<file path="config.mk">
export PLATFORM = asap7
export DESIGN_NAME = mem_stage
export DESIGN_NICKNAME = d
export VERILOG_FILES = /design/src/rtl/mem_stage_pkg.sv /design/src/rtl/mem_stage_load_align.sv /design/src/rtl/mem_stage.sv
export SDC_FILE = /design/constraint.sdc
export NUM_CORES = 1
export LEC_CHECK = 0
export ABC_AREA = 0
export BUFFER_PORTS_ARGS = -buffer_cell BUFx2_ASAP7_75t_R
export CAP_MARGIN = 20
export CORE_UTILIZATION = 56
export CORNER = BC
export CTS_CLUSTER_SIZE = 8
export DETAILED_ROUTE_END_ITERATION = 8
export GPL_ROUTABILITY_DRIVEN = 0
export PLACE_DENSITY = 0.88
export SLEW_MARGIN = 5
export SYNTH_ARGS = -nofsm -noshare
export SYNTH_HDL_FRONTEND = slang
export SYNTH_SLANG_ARGS = --single-unit
</file>
<file path="constraint.sdc">
# times in ps, capacitances in fF
create_clock -name clock -period 340 [get_ports clock]
set_input_delay 34 -clock clock [delete_from_list [all_inputs] [get_ports clock]]
set_output_delay 34 -clock clock [all_outputs]
set_load 1 [all_outputs]
</file>
<file path="src/rtl/mem_stage_pkg.sv">
`default_nettype none
// ============================================================================
//  Module      : mem_stage_pkg
//  Description : Shared ALU op encodings, M-stage FSM state type and helper
//                decode functions for the pipeline memory stage.
//  Revision    : 1.0 - initial release
// ============================================================================
package mem_stage_pkg;

    // 6-bit ALU op encoding shared with execute
    localparam logic [5:0] c_OP_ADD = 6'b000000;
    localparam logic [5:0] c_OP_LW  = 6'b010011;
    localparam logic [5:0] c_OP_SW  = 6'b010100;
    localparam logic [5:0] c_OP_LB  = 6'b010101;
    localparam logic [5:0] c_OP_LUI = 6'b010110;
    localparam logic [5:0] c_OP_SB  = 6'b010111;
    localparam logic [5:0] c_OP_LBU = 6'b011000;

    // M-stage FSM encoding
    typedef enum logic [0:0] {
        S_IDLE   = 1'b0,
        S_ACCESS = 1'b1
    } state_e;

    // Any op that touches data memory
    function automatic logic is_mem_op(input logic [5:0] op);
        return (op == c_OP_LW) || (op == c_OP_SW) || (op == c_OP_LB) ||
               (op == c_OP_LBU) || (op == c_OP_SB);
    endfunction

    // Word-sized accesses, which must be 4-byte aligned
    function automatic logic is_word_op(input logic [5:0] op);
        return (op == c_OP_LW) || (op == c_OP_SW);
    endfunction

    // Byte-sized accesses, which use a single byte lane
    function automatic logic is_byte_op(input logic [5:0] op);
        return (op == c_OP_LB) || (op == c_OP_LBU) || (op == c_OP_SB);
    endfunction

endpackage : mem_stage_pkg
`default_nettype wire

</file>
<file path="src/rtl/mem_stage_load_align.sv">
`default_nettype none
// ============================================================================
//  Module      : load_align
//  Description : Selects the addressed byte of a big-endian memory word and
//                sign/zero-extends it for LB/LBU; LW passes the word through.
//  Revision    : 1.0 - initial release
// ============================================================================
module load_align
    import mem_stage_pkg::*;
(
    input  logic [31:0] i_rdata,
    input  logic [1:0]  i_offset,
    input  logic [5:0]  i_op,
    output logic [31:0] o_data
);

    logic [7:0] w_byte;

    // Byte lane select: offset 0 is the most significant byte
    always_comb begin
        w_byte = i_rdata[31:24];
        case (i_offset)
            2'd0:    w_byte = i_rdata[31:24];
            2'd1:    w_byte = i_rdata[23:16];
            2'd2:    w_byte = i_rdata[15:8];
            default: w_byte = i_rdata[7:0];
        endcase
    end

    // Extension according to load type
    always_comb begin
        o_data = i_rdata;
        if (i_op == c_OP_LB) begin
            o_data = {{24{w_byte[7]}}, w_byte};
        end else if (i_op == c_OP_LBU) begin
            o_data = {24'd0, w_byte};
        end
    end

endmodule : load_align
`default_nettype wire

</file>
<file path="src/rtl/mem_stage.sv">
`default_nettype none
// ============================================================================
//  Module      : mem_stage
//  Description : Pipeline memory stage. Holds the X/M payload, runs the
//                data-memory req/ready handshake with byte lanes, produces
//                writeback data and the MX bypass, and stalls upstream while
//                an access is outstanding.
//  Revision    : 1.0 - initial release
// ============================================================================
module mem_stage
    import mem_stage_pkg::*;
#(
    parameter int TIMEOUT = 16
)(
    input  logic        clock,
    input  logic        resetn,
    input  logic        x_valid,
    input  logic [31:0] x_aluout,
    input  logic [31:0] x_rbout,
    input  logic [5:0]  x_aluop,
    input  logic        x_dmwe,
    input  logic        x_rwe,
    input  logic        x_rwd,
    input  logic [4:0]  x_rdst,
    output logic        stall,
    output logic        dm_req,
    output logic        dm_we,
    output logic [31:0] dm_addr,
    output logic [3:0]  dm_be,
    output logic [31:0] dm_wdata,
    input  logic [31:0] dm_rdata,
    input  logic        dm_ready,
    output logic [31:0] mx_bypass,
    output logic [4:0]  m_rdst,
    output logic        m_rwe,
    output logic        wb_valid,
    output logic [31:0] wb_data,
    output logic [4:0]  wb_rdst,
    output logic        wb_rwe,
    output logic        misalign,
    output logic        bus_err
);

    localparam int              c_CW       = (TIMEOUT > 1) ? $clog2(TIMEOUT) : 1;
    localparam logic [c_CW-1:0] c_CNT_LAST = c_CW'((TIMEOUT > 0) ? (TIMEOUT - 1) : 0);

    // M register
    logic        r_m_valid;
    logic [31:0] r_m_aluout;
    logic [31:0] r_m_rbout;
    logic [5:0]  r_m_aluop;
    logic        r_m_dmwe;
    logic        r_m_rwe;
    logic        r_m_rwd;
    logic [4:0]  r_m_rdst;

    state_e          r_state;
    state_e          w_state_nxt;
    logic [c_CW-1:0] r_cnt;

    logic        r_wb_valid;
    logic [31:0] r_wb_data;
    logic [4:0]  r_wb_rdst;
    logic        r_wb_rwe;
    logic        r_misalign;
    logic        r_bus_err;

    logic        w_stall;
    logic        w_timeout;
    logic        w_x_access;
    logic        w_m_misal;
    logic        w_m_done;
    logic [31:0] w_load_data;

    // Incoming insn will need a real bus access (aligned mem op)
    assign w_x_access = x_valid && is_mem_op(x_aluop) &&
                        !(is_word_op(x_aluop) && (x_aluout[1:0] != 2'b00));

    // Registered insn is a misaligned word access; it retires without a bus cycle
    assign w_m_misal = r_m_valid && is_word_op(r_m_aluop) && (r_m_aluout[1:0] != 2'b00);

    // Last permitted ACCESS cycle passed without ready; ready on the same cycle wins
    assign w_timeout = (TIMEOUT != 0) && (r_state == S_ACCESS) && !dm_ready &&
                       (r_cnt == c_CNT_LAST);

    assign w_stall  = (r_state == S_ACCESS) && !dm_ready && !w_timeout;
    assign w_m_done = r_m_valid && ((r_state == S_IDLE) || dm_ready || w_timeout);

    // M register: advances whenever the stage is not stalled
    always_ff @(posedge clock) begin
        if (!resetn) begin
            r_m_valid  <= 1'b0;
            r_m_aluout <= 32'd0;
            r_m_rbout  <= 32'd0;
            r_m_aluop  <= 6'd0;
            r_m_dmwe   <= 1'b0;
            r_m_rwe    <= 1'b0;
            r_m_rwd    <= 1'b0;
            r_m_rdst   <= 5'd0;
        end else if (!w_stall) begin
            r_m_valid  <= x_valid;
            r_m_aluout <= x_aluout;
            r_m_rbout  <= x_rbout;
            r_m_aluop  <= x_aluop;
            r_m_dmwe   <= x_dmwe;
            r_m_rwe    <= x_rwe;
            r_m_rwd    <= x_rwd;
            r_m_rdst   <= x_rdst;
        end
    end

    // FSM state register
    always_ff @(posedge clock) begin
        if (!resetn) begin
            r_state <= S_IDLE;
        end else begin
            r_state <= w_state_nxt;
        end
    end

    // Next state: ACCESS is entered in the same edge that registers the mem op,
    // so a ready in the first ACCESS cycle gives zero extra latency
    always_comb begin
        w_state_nxt = r_state;
        case (r_state)
            S_IDLE: begin
                if (w_x_access) begin
                    w_state_nxt = S_ACCESS;
                end
            end
            S_ACCESS: begin
                if (!w_stall) begin
                    w_state_nxt = w_x_access ? S_ACCESS : S_IDLE;
                end
            end
            default: w_state_nxt = S_IDLE;
        endcase
    end

    // Memory port driven from the held M register for the whole ACCESS period
    always_comb begin
        dm_req   = 1'b0;
        dm_we    = 1'b0;
        dm_addr  = 32'd0;
        dm_be    = 4'b0000;
        dm_wdata = 32'd0;
        if (r_state == S_ACCESS) begin
            dm_req   = 1'b1;
            dm_we    = r_m_dmwe;
            dm_addr  = {r_m_aluout[31:2], 2'b00};
            dm_be    = is_byte_op(r_m_aluop) ? (4'b1000 >> r_m_aluout[1:0]) : 4'b1111;
            dm_wdata = is_byte_op(r_m_aluop) ? {4{r_m_rbout[7:0]}} : r_m_rbout;
        end
    end

    // ACCESS cycle counter, restarted on every entry into ACCESS
    always_ff @(posedge clock) begin
        if (!resetn) begin
            r_cnt <= '0;
        end else if (!w_stall && w_x_access) begin
            r_cnt <= '0;
        end else if (r_state == S_ACCESS) begin
            r_cnt <= r_cnt + 1'b1;
        end
    end

    load_align u_load_align (
        .i_rdata  (dm_rdata),
        .i_offset (r_m_aluout[1:0]),
        .i_op     (r_m_aluop),
        .o_data   (w_load_data)
    );

    // Writeback register: one pulse per completed insn
    always_ff @(posedge clock) begin
        if (!resetn) begin
            r_wb_valid <= 1'b0;
            r_wb_data  <= 32'd0;
            r_wb_rdst  <= 5'd0;
            r_wb_rwe   <= 1'b0;
        end else begin
            r_wb_valid <= w_m_done;
            if (w_m_done) begin
                r_wb_data <= r_m_rwd ? w_load_data : r_m_aluout;
                r_wb_rdst <= r_m_rdst;
                r_wb_rwe  <= r_m_rwe && !w_m_misal && !w_timeout;
            end else begin
                r_wb_rwe  <= 1'b0;
            end
        end
    end

    // Sticky error flags, cleared only by reset
    always_ff @(posedge clock) begin
        if (!resetn) begin
            r_misalign <= 1'b0;
            r_bus_err  <= 1'b0;
        end else begin
            if (w_m_misal) begin
                r_misalign <= 1'b1;
            end
            if (w_timeout) begin
                r_bus_err <= 1'b1;
            end
        end
    end

    assign stall     = w_stall;
    assign mx_bypass = r_m_aluout;
    assign m_rdst    = r_m_rdst;
    assign m_rwe     = r_m_valid && r_m_rwe;
    assign wb_valid  = r_wb_valid;
    assign wb_data   = r_wb_data;
    assign wb_rdst   = r_wb_rdst;
    assign wb_rwe    = r_wb_rwe;
    assign misalign  = r_misalign;
    assign bus_err   = r_bus_err;

endmodule : mem_stage
`default_nettype wire

</file>
After elaboration in Yosys (flattened, before gate mapping)
Cells that the tools add are included.
W data, S select, Z words.
- input port bits: 114
- output and inout port bits: 150
- logic and storage cells: 79
- register bits after elaboration: 125
- bitwise gates (word level): 2
- shift-type cells: 1
- muxes and demuxes: 14
- $add $sub $neg: 1
- reduce and logical (&&, ||, !) cells: 32
- equal/unequal tests: 13
- operators by type and width (cell ; number):
    $mux W32 ; 6
    $eq A6 B5 Y1 const B ; 10
    $pmux W8 S3 ; 1
    $logic_and A1 B1 Y1 ; 13
    $logic_or A1 B1 Y1 ; 9
    $mux W4 ; 2
    $logic_not A1 Y1 ; 5
    $add A4 B1 Y4 const B ; 1
    $eq A4 B4 Y1 const B ; 1
    $mux W1 ; 4
    $reduce_bool A2 Y1 ; 2
    $shr A4 B2 Y4 const A ; 1
    $eq A2 B1 Y1 const B ; 1
    $eq A2 B2 Y1 const B ; 1
    $logic_not A2 Y1 ; 1
    $not A1 Y1 ; 2
    $pmux W1 S2 ; 1
    $reduce_and A2 Y1 ; 1
    $reduce_or A2 Y1 ; 1

Depth between registers and ports, before layout
Gate-level depths: netlist (run 1).
- word-level depth: 10
- gate-level depth with buffers: 7
- depth with buffers taken out: 5

Cells and area by module
From an unflattened synthesis (run 1), not the netlist that was laid out.
- cell total of the unflattened synthesis: 825
- area total of the unflattened synthesis: 98.838 um^2
- modules (own cells, without submodules) (module ; area each (um^2) ; instances ; sequential area each (um^2) ; cells an instance):
    mem_stage ; 90.032 ; 1 ; 36.450 ; 737
    load_align ; 8.806 ; 1 ; 0.000 ; 88

Worst setup path before layout (run 1)
OpenSTA, ideal clock, no wires.
- path kind: register -> output
- start: register r_m_aluop[0]
- end: output dm_wdata[10]
- stages on the path, launching flop included: 7
- arrival: 166.3 ps
- path buffers: 1
- data required time: 306.0 ps
- path slack: 139.7 ps
- path through: DFFHQNx1 -> INVx1 -> AND3x1 -> OA21x2 -> BUFx2 -> AO21x1 -> AOI21x1
- cells in the longest elaborated chain, start to end: 5
- elaborated cells on any way between the ends: 7
- those cells by class: eq/ne (3); mux (2); reduce/logical (2)
- ends and longest elaborated chain (what ; RTL line ; source):
    from (decl) ; mem_stage.sv:51 ; logic [5:0] r_m_aluop;
    from (signal assigned) ; mem_stage.sv:104 ; r_m_aluop <= x_aluop;
    $eq A6 B5 Y1 ; mem_stage_pkg.sv:38 ; return (op == c_OP_LB) || (op == c_OP_LBU) || (op == c_OP_SB);
    $logic_or A1 B1 Y1 ; mem_stage_pkg.sv:38 ;
    $logic_or A1 B1 Y1 (*) ; mem_stage_pkg.sv:38 ;
    $mux W32 (*) ; mem_stage.sv:152 ; dm_wdata = is_byte_op(r_m_aluop) ? {4{r_m_rbout[7:0]}} : r_m_rbout;
    $mux W32 (*) ; mem_stage.sv:147 ; if (r_state == S_ACCESS) begin
    to (decl) ; mem_stage.sv:30 ; output logic [31:0] dm_wdata,
Every way passes the cells marked *; elsewhere a longest branch is shown, timed or not.

Worst setup path in the final report (run 1)
- start: register r_m_aluop[0]
- end: output dm_wdata[24]
Same word-level chain as after synthesis.

==> flow_metrics.tcl, run 1 <==
set metrics [dict create \
    num-nets-final 1175 \
    fp.dieH_um 15.1 \
    wl_um 2570 \
    drc_errors 0 \
    global_route.overflow_total 0 \
    yosys_register_bits 125 \
    dieWidth_um 15.1 \
    fp-row-count 48 \
    number_of_global_route_vias_before_repair 7813 \
    floorplan.initialDensity 0.569 \
    clk-insertion-delay-late_ps 62 \
    num_vias 8410 \
    worst_hold_path_type "input port to register" \
    numPlacedInstances 1076 \
    design_area_um2 125 \
    cts_inserted_buffers 17 \
    timing.max_cap.violations 0 \
    detailedPlace.worstSlack_ps 107 \
    synthToLayoutAreaGrowth_pct 29.9 \
    finClkSkew_ps 3.51 \
    synth_seq_area_share 0.380 \
    cts_tree "done" \
    final.setup.tns_ps 0 \
    hpwl_um 1840 \
    synth_top_cells_by_area "DFFHQNx1 38%, OA211x2 10%, AO21x1 9.3%, NAND2x1 6.2%, INVx1 4.8%" \
    worstSetupStartpointType "register" \
    detail_route.wl_per_cell_um 2.20 \
    cts.clk_slew.worst_paths_ps 11 \
    achievable-frequency_ghz 3.45 \
    netlist-cell-type-count 30 \
    switching_share 0.233 \
    timing_worst_slew_pin_value_ps 194 \
    pwr_density_cell_nw_per_um2 12900 \
    root_buffer "BUFx4" \
    grt.total_usage 0.136 \
    drt.antenna.violating_nets 0 \
    critical_path_required_ps 306 \
    cts_resized 0 \
    ios 264 \
    period_needed_ps 290 \
    critical_path_peak_fanout 9 \
    power.net_switching_mw 0.374 \
    timing.hold.ws_ps 3.17 \
    p_comb_frac 0.145 \
    critical_path_buf_inv_count 2 \
    cts.sink_count 125 \
    setup_repair_after_global_routing_missed_its_margin "false" \
    final_critical_path_setup_slack_ps 49.9 \
    netlist.top_cell.by_area "DFFHQNx1" \
    cts_buffer_depth 2 \
    placement.cell_area_um2 114 \
    critical_path.top_delay_family "compound AO/OA/AOI/OAI gates" \
    critical_path.endpoint_type "output pin" \
    power_frac_clock 0.474 \
    post-route-util 0.739 \
    drive_gt1_frac 0.450 \
    finalNonFillerCells 1170 \
    critPathKind "register to output pin" \
    dr.first_iter.drc_count 248 \
    via_density_per_instance 7.19 \
    synth_warnings 1 \
    power_report.internal_total_mw 1.23 \
    yosysTopAreaCellShare 0.380 \
    detail_route.first_pass.iterations 4 \
    synth.cell_area_um2 96.0 \
    report.power.total_mw 1.61 \
    timing.critical_path.slowest_stage_cell "DFFHQNx1" \
    grt_start_max_net_pins 66 \
    ctsHtreeMaxLevel 4 \
    slew_viol_final 0 \
    die-area_um2 228 \
    wire_length_of_the_first_global_routing_pass_um 3940 \
    longest_individual_stage_delay_on_the_worst_path_ps 48 \
    hold_violations 0 \
    status "complete, no violations" \
    post-cts-setup-buffer-count 0 \
    static-leakage-power_nw 73.3 \
    antennaDiodeCount 0 \
    slew_headroom 0.395 \
    setup-violations-final 0 \
    max-vdd-ir-drop_uv 5870 \
    placeableCoreArea_um2 169 \
    port-buffer-count 261 \
    cp_cell_sequence "INVx1, AND3x1, OA21x2, AO21x1, AOI21x1, BUFx2" \
    syn-mean-instance-area_um2 0.124 \
    share_seq_of_total_power 0.382 \
    min_period_over_period 0.853 \
    crit_arrival_ps 256 \
    syn_inst 771 \
]
## cells by family (layout without fill, tap and decap cells)
group                  after synthesis  count (layout)  synth area share
AO/OA/AOI/OAI                      269             269             0.326
flip-flops                         125             125             0.380
AND/OR/NAND/NOR                    197             197             0.181
buffers and inverters              177             479             0.109
other                                1               2          0.000456
XOR/XNOR                             2               2           0.00334
## layout make-up
type / instances / area [um^2]
inverter: 107 / 4.69
clock inverter: 4 / 0.292
multi-input combinational: 468 / 49.0
timing repair buffer: 340 / 25.1
fill: 758 / 44.0
tie: 2 / 0.0875
clock buffer: 28 / 6.20
sequential: 125 / 36.5
tap: 96 / 2.80
## worst min-delay path, cell delays in order
cell    delay (ps)
BUFx2           12
AO21x1          15
AO21x1          14
## power groups by stage
stage | combinational, mW | sequential [mW] | clock, mW
6_report | 0.232 | 0.613 | 0.760
2_1_floorplan | 0.148 | 0.623 | 0
3_3_place_gp | 0.212 | 0.627 | 0
3_5_place_dp | 0.214 | 0.627 | 0
5_1_grt | 0.242 | 0.614 | 0.780
4_1_cts | 0.231 | 0.613 | 0.761
## synthesized netlist by cell type, drive strengths merged
cell type,number
DFFHQN,125
INV,107
AO21,103
OA211,86
BUF,70
NAND2,68
NOR2,51
AND3,49
AOI21,30
AOI211,24
OR3,15
AO211,7
AOI221,7
OA21,6
AND4,5
AND2,4
OAI21,4
OR4,3
OR2,2
XOR2,2
AO221,1
OA221,1
TIELO,1
## path summary, 6_finish.rpt
kind                             start                        to  slack [ps]  cells past startpoint
max          r_m_aluop[0]$_SDFFE_PN0N_              dm_wdata[24]          50                      6
min                        dm_rdata[4]   wb_data[4]$_SDFFE_PN0P_           3                      3
max reg2reg  mx_bypass[0]$_SDFFE_PN0N_  wb_data[10]$_SDFFE_PN0P_          98                      7
min reg2reg       bus_err$_SDFFE_PN0P_      bus_err$_SDFFE_PN0P_          37                      1
## registers in the layout, indices dropped and copies added, names as in the netlist, 4 cells and up
name       cells
wb_rdst        5
r_m_rbout     32
mx_bypass     32
r_m_aluop      6
wb_data       32
m_rdst         5
r_cnt          4
## placed cells by master, fill, tap and decap left out, types with 2 or more instances in the layout
master	n
OA211x2	86
AO21x1	102
AO211x2	7
TIELOx1	2
AOI21x1	30
BUFx12	3
OAI21x1	4
OR2x2	2
INVx3	4
OA21x2	6
DFFHQNx1	124
AOI211x1	24
BUFx10	16
AOI221x1	7
NAND2x1	68
BUFx2	325
AND2x2	3
OR3x1	15
AND3x1	49
XOR2x2	2
BUFx24	4
AND4x1	5
NOR2x1	51
INVx1	106
OR4x1	3
BUFx3	16
BUFx4f	2
## timing repair
action / CTS / global route
setup endpoints to repair: 0 / 0
endpoints found under the hold margin: 61 / 1
hold buffers: 61 / 1
## metal layers
metal	routed length [um]	vias to the layer above	GRT usage
M1	-	3208	-
M2	799	4314	0.277
M3	1240	734	0.273
M4	400	152	0.0654
M5	127	2	0.0462
M6	0	0	0
M7	0	-	0
No activity file was read; power rests on OpenSTA's default activity.
==> inputs of run 2 (changes only) <==
--- a/config.mk
+++ b/config.mk
@@ -8,12 +8,13 @@
 export ABC_AREA = 0
 export BUFFER_PORTS_ARGS = -buffer_cell BUFx2_ASAP7_75t_R
 export CAP_MARGIN = 20
-export CORE_UTILIZATION = 56
+export CORE_UTILIZATION = 40
 export CORNER = BC
+export CTS_BUF_LIST = BUFx8_ASAP7_75t_R
 export CTS_CLUSTER_SIZE = 8
 export DETAILED_ROUTE_END_ITERATION = 8
 export GPL_ROUTABILITY_DRIVEN = 0
-export PLACE_DENSITY = 0.88
+export PLACE_DENSITY = 0.67
 export SLEW_MARGIN = 5
 export SYNTH_ARGS = -nofsm -noshare
 export SYNTH_HDL_FRONTEND = slang
==> flow_metrics.tcl, run 2 (same netlist as run 1, synthesis figures left out) <==
set metrics [dict create \
    slew_headroom 0.383 \
    timing.critical_path.slowest_stage_cell "DFFHQNx1" \
    cts.clk_slew.worst_paths_ps 13 \
    critical_path.endpoint_type "output pin" \
    grt_start_max_net_pins 54 \
    via_density_per_instance 7.00 \
    dieWidth_um 17.5 \
    setup_repair_after_global_routing_missed_its_margin "false" \
    finClkSkew_ps 4.50 \
    share_seq_of_total_power 0.449 \
    hold_violations 0 \
    timing.max_cap.violations 0 \
    post_route_m2_wirelength_um 976 \
    antennaDiodeCount 0 \
    post-cts-setup-buffer-count 0 \
    root_buffer "BUFx8" \
    route.m3.wl_um 1160 \
    power_frac_clock 0.393 \
    detail_route.first_pass.iterations 4 \
    cts.sink_count 125 \
    drc_errors 0 \
    cts_resized 0 \
    num-nets-final 1115 \
    report.power.total_mw 1.36 \
    slew_viol_final 0 \
    synthToLayoutAreaGrowth_pct 24.1 \
    critical_path_required_ps 306 \
    detail_route.wl_per_cell_um 2.31 \
    final.setup.tns_ps 0 \
    setup-violations-final 0 \
    number_of_global_route_vias_before_repair 7442 \
    pwr_density_cell_nw_per_um2 11400 \
    grt.total_usage 0.101 \
    timing_worst_slew_pin_value_ps 198 \
    ios 264 \
    floorplan.initialDensity 0.404 \
    clk-insertion-delay-late_ps 51 \
    max-vdd-ir-drop_uv 4230 \
    cts_hold_buffers 0 \
    num_vias 7900 \
    power_report.internal_total_mw 0.967 \
    status "complete, no violations" \
    worst_hold_path_type "input port to register" \
    placeableCoreArea_um2 238 \
    most-common-layout-cells "261 x BUFx2, 124 x DFFHQNx1, 107 x INVx1, 102 x AO21x1, 86 x OA211x2" \
    wire_length_of_the_first_global_routing_pass_um 3910 \
    drt.antenna.violating_nets 0 \
    dr.first_iter.drc_count 170 \
    crit_arrival_ps 264 \
    min_period_over_period 0.877 \
    critPathKind "register to output pin" \
    port-buffer-count 261 \
    switching_share 0.289 \
    worstSetupStartpointType "register" \
    cts_buffer_depth 2 \
    p_comb_frac 0.157 \
    achievable-frequency_ghz 3.35 \
    critical_path_peak_fanout 16 \
    cp_cell_sequence "INVx1, AND3x1, OAI21x1, BUFx3, AOI21x1, BUFx2" \
    static-leakage-power_nw 68.4 \
    cts_tree "done" \
    global_route.overflow_total 0 \
    die-area_um2 306 \
    fp-row-count 57 \
    period_needed_ps 298 \
    ctsHtreeMaxLevel 4 \
    drive_gt1_frac 0.416 \
    longest_individual_stage_delay_on_the_worst_path_ps 49 \
    layout_commonest_cell "BUFx2" \
    fp.dieH_um 17.5 \
    cts_inserted_buffers 17 \
    m4_wirelength_um 345 \
    hpwl_um 1990 \
    wl_um 2610 \
    power.net_switching_mw 0.394 \
]
==> run 2: layout make-up <==
type,instances,area [um^2]
Multi-Input combinational cell,468,49.0
Fill cell,1313,119
Clock buffer,18,3.15
Clock inverter,14,1.59
Tap cell,114,3.32
Timing Repair Buffer,280,20.8
Tie cell,2,0.0875
Inverter,107,4.69
Sequential cell,125,36.5
==> run 2: through the flow <==
step           area [um^2]  setup slack [ps]  utilization  hold WS (ps)  instances
3_3_place_gp           114              76.8        0.481          36.2       1096
6_report               119              41.8        0.501          4.88       1128
2_1_floorplan         96.0               140            -          35.3        772
3_5_place_dp           114              76.2        0.481          36.6       1096
4_1_cts                119              43.7        0.501          3.27       1128
5_1_grt                119              31.9        0.501          2.04       1128
==> run 2: power by group through the flow <==
stage | clock (mW) | sequential [mW] | combinational [mW]
detailed placement | 0 | 0.628 | 0.215
global route | 0.556 | 0.613 | 0.225
floorplan | 0 | 0.623 | 0.148
global placement | 0 | 0.628 | 0.214
CTS | 0.538 | 0.612 | 0.215
finish | 0.536 | 0.611 | 0.214
==> run 2: per-layer routing <==
layer,up-vias,track usage,part of all wire
M7,-,0,0
M1,3088,-,-
M5,2,0.0328,0.049
M2,4117,0.226,0.37
M3,552,0.188,0.44
M4,141,0.0528,0.13
M6,0,0,0
==> run 2: worst paths after layout <==
check / startpoint / to / slack (ps) / cells past startpoint
worst min register to register: misalign$_SDFFE_PN0P_ / misalign$_SDFFE_PN0P_ / 36 / 1
worst max register to register: r_state$_SDFF_PN0_ / r_m_rbout[25]$_SDFFE_PN0N_ / 84 / 6
worst max-delay path: r_m_aluop[0]$_SDFFE_PN0N_ / dm_wdata[18] / 42 / 6
worst min-delay path: x_rbout[5] / r_m_rbout[5]$_SDFFE_PN0N_ / 5 / 2
==> run 2: critical path: cells and delay by family (launching register included) <==
kind                   cells  cell delay, ps
AO/OA/AOI/OAI              2              50
buffers and inverters      3              78
flip-flops                 1              49
AND/OR/NAND/NOR            1              33
==> inputs of run 3 (changes only) <==
--- a/config.mk
+++ b/config.mk
@@ -5,7 +5,7 @@
 export SDC_FILE = /design/constraint.sdc
 export NUM_CORES = 1
 export LEC_CHECK = 0
-export ABC_AREA = 0
+export ABC_AREA = 1
 export BUFFER_PORTS_ARGS = -buffer_cell BUFx2_ASAP7_75t_R
 export CAP_MARGIN = 20
 export CORE_UTILIZATION = 40
@@ -14,7 +14,7 @@
 export CTS_CLUSTER_SIZE = 8
 export DETAILED_ROUTE_END_ITERATION = 8
 export GPL_ROUTABILITY_DRIVEN = 0
-export PLACE_DENSITY = 0.67
+export PLACE_DENSITY = 0.66
 export SLEW_MARGIN = 5
 export SYNTH_ARGS = -nofsm -noshare
 export SYNTH_HDL_FRONTEND = slang
==> flow_metrics.tcl, run 3 <==
set metrics [dict create \
    status "complete, no violations" \
    wire_length_of_the_first_global_routing_pass_um 4120 \
    cts.sink_count 125 \
    netlist.top_cell.by_area "DFFHQNx1" \
    global_route.overflow_total 0 \
    critical_path.endpoint_type "output pin" \
    synth_warnings 1 \
    hpwl_um 1990 \
    grt_start_max_net_pins 82 \
    synthToLayoutAreaGrowth_pct 24.8 \
    num_vias 8385 \
    cts.clk_slew.worst_paths_ps 12 \
    post-route-util 0.507 \
    longest_individual_stage_delay_on_the_worst_path_ps 46 \
    area.sequential_um2 36.5 \
    period_needed_ps 291 \
    achievable-frequency_ghz 3.44 \
    synthTopCellsByCount "149 x INVx1, 142 x OA21x2, 125 x DFFHQNx1, 97 x NAND2x1" \
    floorplan.initialDensity 0.406 \
    detail_route.wl_per_cell_um 2.09 \
    cts_buffer_depth 2 \
    critical_path_required_ps 306 \
    synth_top_flop_cell "DFFHQNx1" \
    timing.critical_path.slowest_stage_cell "DFFHQNx1" \
    netlist-cell-type-count 32 \
    min_period_over_period 0.856 \
    grt.total_usage 0.0994 \
    crit_arrival_ps 257 \
    hold_violations 0 \
    cp_cell_sequence "INVx1, NAND2x1, OR4x2, AND2x4, NAND2x1, AOI21x1, BUFx2" \
    drive_gt1_frac 0.465 \
    critical_path.top_delay_family "simple AND/OR/NAND/NOR gates" \
    number_of_filler_instances_in_the_final_layout 1422 \
    placeableCoreArea_um2 256 \
    layout_commonest_cell "BUFx2" \
    setup_repair_after_global_routing_missed_its_margin "false" \
    dr.first_iter.drc_count 100 \
    slew_viol_final 0 \
    multi_input_area_um2 54.0 \
    timing_worst_slew_pin_value_ps 165 \
    synth.cell_area_um2 104 \
    die-area_um2 329 \
    ctsHtreeMaxLevel 4 \
    fp-row-count 59 \
    drc_errors 0 \
    antennaDiodeCount 0 \
    synth_most_common_cell "INVx1" \
    num-nets-final 1277 \
    most-common-layout-cells "321 x BUFx2, 150 x INVx1, 142 x OA21x2, 124 x DFFHQNx1, 97 x NAND2x1" \
    syn_inst 874 \
    detail_route.first_pass.iterations 4 \
    synth_top_cells_by_area "DFFHQNx1 35%, OA21x2 14%, NAND2x1 8.2%, AOI21x1 7.8%, OAI21x1 7.8%" \
    yosys_register_bits 125 \
    slew_headroom 0.484 \
    root_buffer "BUFx8" \
    crit_top_cell "NAND2x1" \
    yosysTopAreaCellShare 0.350 \
    critPathKind "register to output pin" \
    pwr_density_cell_nw_per_um2 10800 \
    critical_path_buf_inv_count 2 \
    port-buffer-count 261 \
    max-vdd-ir-drop_uv 4070 \
    worst_hold_path_type "input port to register" \
    cts_inserted_buffers 17 \
    worstSetupStartpointType "register" \
    number_of_global_route_vias_before_repair 7921 \
    final.setup.tns_ps 0 \
    critical_path_peak_fanout 28 \
    wl_um 2700 \
    ios 264 \
    timing.max_cap.violations 0 \
    synth_seq_area_share 0.350 \
    syn-mean-instance-area_um2 0.119 \
    post-cts-setup-buffer-count 0 \
    finClkSkew_ps 3.53 \
    ys_async_sr_fraction 0 \
    cts_tree "done" \
    dieWidth_um 18.1 \
    fp.dieH_um 18.1 \
    via_density_per_instance 6.48 \
    drt.antenna.violating_nets 0 \
    clk-insertion-delay-late_ps 48 \
    setup-violations-final 0 \
    static-leakage-power_nw 76.6 \
]
[run 3: metrics by stage]
step / setup WS, ps / area, um^2 / power [mW] / hold WS [ps] / std cells
CTS: 55.6 / 129 / 1.40 / 0.0177 / 1281
global route: 42.0 / 130 / 1.44 / 0.356 / 1294
global placement: 107 / 121 / 0.885 / 35.7 / 1202
finish: 49.0 / 130 / 1.40 / 3.38 / 1294
floorplan: 129 / 104 / 0.816 / 35.1 / 875
detailed placement: 107 / 121 / 0.885 / 35.6 / 1202
[run 3: timing repair]
action	CTS	global route
setup endpoints to repair	0	0
endpoints found under the hold margin	47	13
hold buffers	47	13
gates resized for setup	0	0
[run 3: cells by family (layout without fill, tap and decap cells)]
group,count (synthesis),count (layout),synth area share
simple gates,194,194,0.172
compound gates,333,333,0.342
other cells,1,2,0.000420
buf+inv,218,519,0.131
flops,125,125,0.350
xor+xnor,3,3,0.00462
[run 3: area by class of cell]
type / count / share of cell area
multi-input cells: 530 / 0.416
flip-flops and latches: 125 / 0.281
repair buffers: 332 / 0.189
inverters: 155 / 0.0534
clock buffers: 20 / 0.0269
well taps: 118 / 0.0265
clock inverters: 12 / 0.00674
tie cells: 2 / 0.000674
[run 3: worst register-to-register path, delay by kind of cell, from the launching register on]
family / cells / stage delay (ps)
AOI/OAI and AO/OA: 2 / 86
and+or+nand+nor: 2 / 53
buffers and inverters: 1 / 51
DFF: 1 / 46
[run 3: report_power, final]
group / internal, mW / leakage [nW] / total [mW] / switching (mW)
clock network: 0.281 / 3.63 / 0.515 / 0.234
registers: 0.585 / 20.1 / 0.611 / 0.0254
logic: 0.139 / 52.9 / 0.275 / 0.136
[run 3: worst paths after layout]
path	from	end	slack [ps]	depth (start not counted)
setup / recovery	r_m_aluop[2]$_SDFFE_PN0N_	dm_wdata[30]	49	7
hold / removal	x_aluop[5]	r_m_aluop[5]$_SDFFE_PN0N_	3	2
setup reg to reg	r_cnt[0]$_SDFFE_PP0P_	mx_bypass[9]$_SDFFE_PN0N_	96	5
hold reg to reg	m_rdst[2]$_SDFFE_PN0N_	wb_rdst[2]$_SDFFE_PN0P_	34	1
[run 3: metal layers]
layer	global-route usage	routed length, um	vias up
M7	0	0	-
M6	0	3	0
M5	0.0295	118	4
M4	0.0496	343	134
M3	0.178	1180	519
M2	0.234	1060	4374
M1	-	-	3354
